## src/rtl/operand_buf_pkg.sv

```systemverilog
// Shared types and default sizing for the operand buffer.
`ifndef SARRAY_LOAD_WIDTH
`define SARRAY_LOAD_WIDTH 32
`endif

package operand_buf_pkg;

    // Life cycle of one bank: filled by the producer, read by the consumer, then released.
    typedef enum logic [1:0] {
        BANK_EMPTY   = 2'd0,
        BANK_FILLING = 2'd1,
        BANK_FULL    = 2'd2
    } bank_state_e;

    localparam int OB_DATA_W = `SARRAY_LOAD_WIDTH;
    localparam int OB_DEPTH  = 64;
    localparam int OB_NBANK  = 2;

    // Bank index width; never narrower than one bit.
    function automatic int bank_idx_w(input int nbank);
        return (nbank > 2) ? $clog2(nbank) : 1;
    endfunction

endpackage

```

## src/rtl/operand_buf_if.sv

```systemverilog
// Write / read / release / status signals of the operand buffer.
interface operand_buf_if
    import operand_buf_pkg::*;
#(
    parameter int DATA_W = OB_DATA_W,
    parameter int DEPTH  = OB_DEPTH,
    parameter int NBANK  = OB_NBANK
);
    localparam int AW = $clog2(DEPTH);
    localparam int BW = bank_idx_w(NBANK);

    logic              wr_valid_i;
    logic [BW-1:0]     wr_bank_i;
    logic [AW-1:0]     wr_addr_i;
    logic [DATA_W-1:0] wr_data_i;
    logic              wr_last_i;

    logic              rd_valid_i;
    logic [BW-1:0]     rd_bank_i;
    logic [AW-1:0]     rd_addr_i;

    logic              rel_valid_i;
    logic [BW-1:0]     rel_bank_i;

    logic              rd_ret_valid_o;
    logic [DATA_W-1:0] rd_ret_data_o;
    logic [NBANK-1:0]  bank_empty_o;
    logic [NBANK-1:0]  bank_full_o;
    logic              err_o;

    modport master (
        output wr_valid_i, wr_bank_i, wr_addr_i, wr_data_i, wr_last_i,
        output rd_valid_i, rd_bank_i, rd_addr_i,
        output rel_valid_i, rel_bank_i,
        input  rd_ret_valid_o, rd_ret_data_o, bank_empty_o, bank_full_o, err_o
    );

    modport slave (
        input  wr_valid_i, wr_bank_i, wr_addr_i, wr_data_i, wr_last_i,
        input  rd_valid_i, rd_bank_i, rd_addr_i,
        input  rel_valid_i, rel_bank_i,
        output rd_ret_valid_o, rd_ret_data_o, bank_empty_o, bank_full_o, err_o
    );

endinterface

```

## src/rtl/operand_buf_bank.sv

```systemverilog
// One bank: row storage plus its EMPTY/FILLING/FULL state register.
// wr_en / rel_en arrive already qualified by the top level.
module operand_buf_bank
    import operand_buf_pkg::*;
#(
    parameter int DATA_W = OB_DATA_W,
    parameter int DEPTH  = OB_DEPTH,
    parameter int AW     = $clog2(DEPTH)
) (
    input  logic              clk,
    input  logic              rst,
    input  logic              wr_en,
    input  logic              wr_last,
    input  logic [AW-1:0]     wr_addr,
    input  logic [DATA_W-1:0] wr_data,
    input  logic              rel_en,
    input  logic [AW-1:0]     rd_addr,
    output logic [DATA_W-1:0] rd_data,
    output logic              is_empty,
    output logic              is_full
);

    logic [DATA_W-1:0] mem [DEPTH];
    bank_state_e       state;

    // Row storage; deliberately not reset, so unwritten rows keep stale contents.
    always_ff @(posedge clk) begin
        if (wr_en && !rst) begin
            mem[wr_addr] <= wr_data;
        end
    end

    assign rd_data = mem[rd_addr];

    // Bank state machine with registered empty/full flags.
    always_ff @(posedge clk) begin
        if (rst) begin
            state    <= BANK_EMPTY;
            is_empty <= 1'b1;
            is_full  <= 1'b0;
        end else begin
            case (state)
                BANK_EMPTY, BANK_FILLING: begin
                    if (wr_en) begin
                        if (wr_last) begin
                            state    <= BANK_FULL;
                            is_empty <= 1'b0;
                            is_full  <= 1'b1;
                        end else begin
                            state    <= BANK_FILLING;
                            is_empty <= 1'b0;
                            is_full  <= 1'b0;
                        end
                    end
                end
                BANK_FULL: begin
                    if (rel_en) begin
                        state    <= BANK_EMPTY;
                        is_empty <= 1'b1;
                        is_full  <= 1'b0;
                    end
                end
                default: begin
                    state    <= BANK_EMPTY;
                    is_empty <= 1'b1;
                    is_full  <= 1'b0;
                end
            endcase
        end
    end

endmodule

```

## src/rtl/operand_buf.sv

```systemverilog
// Multi-bank operand buffer: index decode, accept checks, read return and
// sticky protocol error. All accept checks look at bank state from the start
// of the cycle, so same-cycle write/read/release on one bank resolve cleanly.
module operand_buf
    import operand_buf_pkg::*;
#(
    parameter int DATA_W = `SARRAY_LOAD_WIDTH,
    parameter int DEPTH  = OB_DEPTH,
    parameter int NBANK  = OB_NBANK
) (
    input  logic          clk,
    input  logic          rst,
    operand_buf_if.slave  bus
);

    localparam int AW = $clog2(DEPTH);
    localparam int BW = bank_idx_w(NBANK);

    localparam logic [AW:0] DEPTH_L = (AW+1)'(DEPTH);
    localparam logic [BW:0] NBANK_L = (BW+1)'(NBANK);

    logic [NBANK-1:0]  empty_vec;
    logic [NBANK-1:0]  full_vec;
    logic [NBANK-1:0]  wr_en_vec;
    logic [NBANK-1:0]  rel_en_vec;
    logic [DATA_W-1:0] bank_rd_data [NBANK];

    logic              wr_in_rng, rd_in_rng, rel_in_rng;
    logic              wr_tgt_full, rd_tgt_full, rel_tgt_full;
    logic              wr_ok, rd_ok, rel_ok;
    logic              any_bad;
    logic [DATA_W-1:0] rd_sel_data;

    logic              ret_valid_q;
    logic [DATA_W-1:0] ret_data_q;
    logic              err_q;

    assign wr_in_rng  = ({1'b0, bus.wr_bank_i}  < NBANK_L) && ({1'b0, bus.wr_addr_i} < DEPTH_L);
    assign rd_in_rng  = ({1'b0, bus.rd_bank_i}  < NBANK_L) && ({1'b0, bus.rd_addr_i} < DEPTH_L);
    assign rel_in_rng = ({1'b0, bus.rel_bank_i} < NBANK_L);

    // Look up the current state of each addressed bank and the read-mux data.
    always_comb begin
        wr_tgt_full  = 1'b0;
        rd_tgt_full  = 1'b0;
        rel_tgt_full = 1'b0;
        rd_sel_data  = '0;
        for (int b = 0; b < NBANK; b++) begin
            if (bus.wr_bank_i == BW'(b)) begin
                wr_tgt_full = full_vec[b];
            end
            if (bus.rd_bank_i == BW'(b)) begin
                rd_tgt_full = full_vec[b];
                rd_sel_data = bank_rd_data[b];
            end
            if (bus.rel_bank_i == BW'(b)) begin
                rel_tgt_full = full_vec[b];
            end
        end
    end

    // A write may only land in an EMPTY or FILLING bank; reads and releases need FULL.
    assign wr_ok  = bus.wr_valid_i  && wr_in_rng  && !wr_tgt_full;
    assign rd_ok  = bus.rd_valid_i  && rd_in_rng  && rd_tgt_full;
    assign rel_ok = bus.rel_valid_i && rel_in_rng && rel_tgt_full;

    assign any_bad = (bus.wr_valid_i  && !wr_ok)
                   || (bus.rd_valid_i  && !rd_ok)
                   || (bus.rel_valid_i && !rel_ok);

    for (genvar b = 0; b < NBANK; b++) begin : g_bank
        assign wr_en_vec[b]  = wr_ok  && (bus.wr_bank_i  == BW'(b));
        assign rel_en_vec[b] = rel_ok && (bus.rel_bank_i == BW'(b));

        operand_buf_bank #(
            .DATA_W (DATA_W),
            .DEPTH  (DEPTH),
            .AW     (AW)
        ) u_bank (
            .clk      (clk),
            .rst      (rst),
            .wr_en    (wr_en_vec[b]),
            .wr_last  (bus.wr_last_i),
            .wr_addr  (bus.wr_addr_i),
            .wr_data  (bus.wr_data_i),
            .rel_en   (rel_en_vec[b]),
            .rd_addr  (bus.rd_addr_i),
            .rd_data  (bank_rd_data[b]),
            .is_empty (empty_vec[b]),
            .is_full  (full_vec[b])
        );
    end

    // Read return register; data holds its last value between accepted reads.
    always_ff @(posedge clk) begin
        if (rst) begin
            ret_valid_q <= 1'b0;
            ret_data_q  <= '0;
        end else begin
            ret_valid_q <= rd_ok;
            if (rd_ok) begin
                ret_data_q <= rd_sel_data;
            end
        end
    end

    // Sticky protocol error, cleared only by reset.
    always_ff @(posedge clk) begin
        if (rst) begin
            err_q <= 1'b0;
        end else if (any_bad) begin
            err_q <= 1'b1;
        end
    end

    assign bus.rd_ret_valid_o = ret_valid_q;
    assign bus.rd_ret_data_o  = ret_data_q;
    assign bus.bank_empty_o   = empty_vec;
    assign bus.bank_full_o    = full_vec;
    assign bus.err_o          = err_q;

endmodule

```

## src/flat_wrapper.sv

```systemverilog
// flat-port wrapper written by rule: the top's interface ports become plain ports
module operand_buf_flat import operand_buf_pkg::*;
#(
    parameter int DATA_W = `SARRAY_LOAD_WIDTH,
    parameter int DEPTH  = OB_DEPTH,
    parameter int NBANK  = OB_NBANK
)
  (clk, rst, bus_wr_valid_i, bus_wr_bank_i, bus_wr_addr_i, bus_wr_data_i, bus_wr_last_i, bus_rd_valid_i, bus_rd_bank_i, bus_rd_addr_i, bus_rel_valid_i, bus_rel_bank_i, bus_rd_ret_valid_o, bus_rd_ret_data_o, bus_bank_empty_o, bus_bank_full_o, bus_err_o);
  operand_buf_if #(.DATA_W(DATA_W), .DEPTH(DEPTH), .NBANK(NBANK)) bus_i ();
  input  logic clk;
  input  logic rst;
  input wire logic [$bits(bus_i.wr_valid_i)-1:0] bus_wr_valid_i;
  input wire logic [$bits(bus_i.wr_bank_i)-1:0] bus_wr_bank_i;
  input wire logic [$bits(bus_i.wr_addr_i)-1:0] bus_wr_addr_i;
  input wire logic [$bits(bus_i.wr_data_i)-1:0] bus_wr_data_i;
  input wire logic [$bits(bus_i.wr_last_i)-1:0] bus_wr_last_i;
  input wire logic [$bits(bus_i.rd_valid_i)-1:0] bus_rd_valid_i;
  input wire logic [$bits(bus_i.rd_bank_i)-1:0] bus_rd_bank_i;
  input wire logic [$bits(bus_i.rd_addr_i)-1:0] bus_rd_addr_i;
  input wire logic [$bits(bus_i.rel_valid_i)-1:0] bus_rel_valid_i;
  input wire logic [$bits(bus_i.rel_bank_i)-1:0] bus_rel_bank_i;
  output wire logic [$bits(bus_i.rd_ret_valid_o)-1:0] bus_rd_ret_valid_o;
  output wire logic [$bits(bus_i.rd_ret_data_o)-1:0] bus_rd_ret_data_o;
  output wire logic [$bits(bus_i.bank_empty_o)-1:0] bus_bank_empty_o;
  output wire logic [$bits(bus_i.bank_full_o)-1:0] bus_bank_full_o;
  output wire logic [$bits(bus_i.err_o)-1:0] bus_err_o;
  assign bus_i.wr_valid_i = bus_wr_valid_i;
  assign bus_i.wr_bank_i = bus_wr_bank_i;
  assign bus_i.wr_addr_i = bus_wr_addr_i;
  assign bus_i.wr_data_i = bus_wr_data_i;
  assign bus_i.wr_last_i = bus_wr_last_i;
  assign bus_i.rd_valid_i = bus_rd_valid_i;
  assign bus_i.rd_bank_i = bus_rd_bank_i;
  assign bus_i.rd_addr_i = bus_rd_addr_i;
  assign bus_i.rel_valid_i = bus_rel_valid_i;
  assign bus_i.rel_bank_i = bus_rel_bank_i;
  assign bus_rd_ret_valid_o = bus_i.rd_ret_valid_o;
  assign bus_rd_ret_data_o = bus_i.rd_ret_data_o;
  assign bus_bank_empty_o = bus_i.bank_empty_o;
  assign bus_bank_full_o = bus_i.bank_full_o;
  assign bus_err_o = bus_i.err_o;
  operand_buf #(.DATA_W(DATA_W), .DEPTH(DEPTH), .NBANK(NBANK)) u_core (.clk(clk), .rst(rst), .bus(bus_i));
endmodule
```

## config.mk

```make
export PLATFORM = ihp-sg13g2
export DESIGN_NAME = operand_buf_flat
export DESIGN_NICKNAME = d
export VERILOG_FILES = /design/src/rtl/operand_buf_pkg.sv /design/src/rtl/operand_buf_if.sv /design/src/rtl/operand_buf_bank.sv /design/src/rtl/operand_buf.sv /design/src/flat_wrapper.sv
export SDC_FILE = /design/constraint.sdc
export NUM_CORES = 2
export LEC_CHECK = 0
export BUFFER_PORTS_ARGS = -buffer_cell sg13g2_buf_2
export CORE_MARGIN = 24
export CORE_UTILIZATION = 50
export CTS_CLUSTER_DIAMETER = 150
export DETAILED_ROUTE_END_ITERATION = 6
export PLACE_DENSITY = 0.77
export SLEW_MARGIN = 20
export SYNTH_ARGS = -nofsm -noshare
export SYNTH_HDL_FRONTEND = slang
export SYNTH_SLANG_ARGS = --single-unit
```

## constraint.sdc

```tcl
create_clock -name clk -period 3.5 [get_ports clk]
set_input_delay 0.525 -clock clk [delete_from_list [all_inputs] [get_ports clk]]
set_output_delay 0.525 -clock clk [all_outputs]
set_load 0.01 [all_outputs]
```

==> results.toml <==
[clock_network]
cts_inserted_buffers = 716
cts-htree-levels = 7
clkTransAtPathRegs_ps = 20
root_buffer = "buf_16"
clock_latency_ps = 570
post-cts-setup-buffer-count = 0
cts_buffer_depth = 5
tritoncts = "done"
clock-sinks = 4136
cts_resized = 0

[worst_setup_path]
path_buf_inv = 3
cpMostUsedCell = "buf_2"
r2r_start = "u_core.g_bank[1].u_bank.state[1]$_SDFFE_PP0P_"
r2r_slack_ps = 660
critPathArrivalTime_ps = 3520
crit_family = "simple AND/OR/NAND/NOR gates"
worstSetupPathType = "primary input to flip-flop"
cp-end-kind = "flip-flop"
required_ps = 3920
critPathMaxStageDelay_ps = 870
timing.rr.end = "u_core.g_bank[1].u_bank.mem[52][11]$_DFFE_PP_"
crit_chain = "dlygate4sd3_1 > buf_2 > nand2_2 > nor3_2 > and2_1 > nand2_1 > nor2_1 > buf_2 > mux2_1"
cp_slowest_cell = "nor2_1"
worst-path-max-fanout = 8
crit_path_start_kind = "primary input"
ff2ff_path_depth = 6

[floorplan]
fp.coreArea_mm2 = 0.709
die_h_um = 892
n_tap_cell = 0
initial_utilization_pct = 50.3
rows = 222
die_width_um = 892
die-area_mm2 = 0.796
io_pins = 91

[sta]
finalCritPeriodShare_pct = 88.7
setup_viol = 0
fin_ws_ps = 397
clock_skew_ps = 29.0
hold_violations = 0
finalCriticalPeriod_ps = 3100
slew_headroom_pct = 59.5
setup_tns_ps = 0
drv_fanout = 11
rsz0062_at_grt = "no"
worst_pin_slew_ps = 1020
fmax_ghz = 0.322
finalMaxSlewViolations = 0

[run_status]
violations = "fanout limit"
status = "finished with violations"

[yosys]
synth_flop_cell = "dfrbpq_1"
syn-cell-area_mm2 = 0.356
synth_top_cell_by_area = "dfrbpq_1"
ys_ff_latch = 4136
yosysWarnings = 1
synth_cell_types = 38
syn_avg_cell_area_um2 = 28.8
seq_area_frac_synth_pct = 56.8
synth.top_cell.area_share_pct = 56.8
syn-instance-count = 12362
ys_top_cells_by_area = "dfrbpq_1 (57%), mux2_1 (22%), mux4_1 (11%)"

[global_route]
grt_max_degree = 17
grt_antenna_before_repair = 42
grt_pass1_vias = 123380
grt_use_total_pct = 13.3
grt_remaining_overflow = 0
grt_pass1_wl_um = 1160000

[placement]
dp_slack_ps = 51.9
io_buffers = 90
hpwlAfterDp_um = 643000
routabilityCongestion = 0.552

[finish]
drive_gt1_share_pct = 8.17
final_cell_mix = "mux2_1 (4255), dfrbpq_1 (4136), tiehi (4136)"
area_growth_pct = 16.8
final_common_cell = "mux2_1"
final_nets = 18109

[power_and_ir_drop]
ir_drop_mv = 9.63
power_frac_comb_pct = 5.3
pwr_density_cell_mw_per_mm2 = 287
p_leak_nw = 21400
switching_share_pct = 16.0
p_int_mw = 100
pwr-share-clk_pct = 37.9
p_sw_mw = 19.1
power_frac_seq_pct = 56.8

[drt]
dr.pass1.iters = 7
drtIter0Drc = 8931
wirelength_um = 846000
dr_wl_metal3_um = 387000
wl_metal2_um = 405000
routedWlPerCell_um = 46.7
drc = 0
vias = 119534
viasPerCell = 6.61
drt.antenna.violating_nets = 0
wl_metal4_um = 46300

[min_path]
hold_path.class = "primary input to flip-flop"
min_path_cells = 4
timing.hold.worst.start = "bus_wr_valid_i"
worstHoldEndpoint = "u_core.g_bank[0].u_bank.is_empty$_SDFFE_PP1P_"

[job]
max_cap_violations = 0
-- worst register-to-register path, stage delays in order, from the launching register on --
cell and delay [ps]:
dfrbpq_1 310, nor3_2 180, and2_1 170, nand2_1 600, nor2_1 870, buf_2 350, mux2_1 210
-- routing by layer --
metal   track usage, %  up-vias  share of wire, %
Metal1               -    57286                 -
Metal2            30.1    57949                48
Metal3            22.2     4042                46
Metal4            1.06      257               5.5
Metal5           0.343        -              0.88
-- synthesized netlist by cell type, drive strengths merged (10+ instances only) --
cell type,count
mux2,4255
a21oi,103
or2,21
o21ai,250
and2,45
inv,21
nor2,192
nand2,212
mux4,1047
dfrbpq,4136
a22oi,136
buf,1467
a221oi,83
a21o,26
and3,10
nand3,64
nand2b,173
nor2b,22
nor4,21
nand4,16
nor3,37
-- through the flow --
stage               total power [mW]  hold slack (ps)  cell area [um^2]  utilization (%)  instances
detailed placement              74.4              306            383000             54.1      17334
floorplan                       72.5              271            386000                -      16497
finish                           119              276            416000             58.8      18097
global placement                74.2              294            383000             54.1      17334
global route                     121             32.6            416000             58.7      18067
CTS                              119             7.88            416000             58.7      18067
-- worst max path at each step --
stage	from	to	cells past startpoint
6_report	bus_wr_bank_i	u_core.g_bank[1].u_bank.mem[52][11]$_DFFE_PP_	9
5_1_grt	bus_rd_addr_i[2]	u_core.bus.rd_ret_data_o[16]$_SDFFE_PP0P_	14
4_1_cts	u_core.g_bank[1].u_bank.state[1]$_SDFFE_PP0P_	u_core.bus.rd_ret_data_o[22]$_SDFFE_PP0P_	10
3_5_place_dp	bus_rd_addr_i[1]	u_core.bus.rd_ret_data_o[4]$_SDFFE_PP0P_	11
3_3_place_gp	bus_rd_addr_i[1]	u_core.bus.rd_ret_data_o[4]$_SDFFE_PP0P_	11
2_1_floorplan	bus_rd_addr_i[2]	u_core.bus.rd_ret_data_o[10]$_SDFFE_PP0P_	8
-- kinds of logic after synthesis --
group           Yosys count  synth area share (%)
simple gates            837                  2.05
mux                    5302                  32.8
compound gates          598                  1.74
buf+inv                1488                  6.52
flops                  4136                  56.8
other cells               1               0.00204
-- state kept, by name, indices dropped and copies added, names as in the netlist --
name and count:
u_core.bus.rd_ret_valid_o 1, u_core.bus.err_o 1, u_core.g_bank.u_bank.state 3, u_core.g_bank.u_bank.is_full 1
u_core.g_bank.u_bank.is_empty 2, u_core.g_bank.u_bank.mem 4096, u_core.bus.rd_ret_data_o 32
-- area by class of cell --
| type | count | area [um^2] |
|---|---|---|
| multi-input cells | 6737 | 131000 |
| flip-flops and latches | 4136 | 203000 |
| clock buffers | 725 | 32900 |
| inverters | 21 | 120 |
| fillers | 32528 | 292000 |
| diodes | 30 | 163 |
| clock inverters | 4 | 23.6 |
| tie cells | 4136 | 30000 |
| repair buffers | 2308 | 19800 |
-- power by group through the flow --
stage          registers [mW]  logic (mW)  clock network (mW)
4_1_cts                  67.7        6.18                45.0
5_1_grt                  67.9        6.71                46.7
6_report                 67.8        6.34                45.2
3_3_place_gp             68.2        6.07                   0
2_1_floorplan            67.9        4.65                   0
3_5_place_dp             68.2        6.13                   0
-- what timing repair did --
item	CTS	global route
hold endpoints to repair	4	0
endpoints found under the setup margin	0	0
hold buffers	4	0
Power figures use the tool's default switching activity.
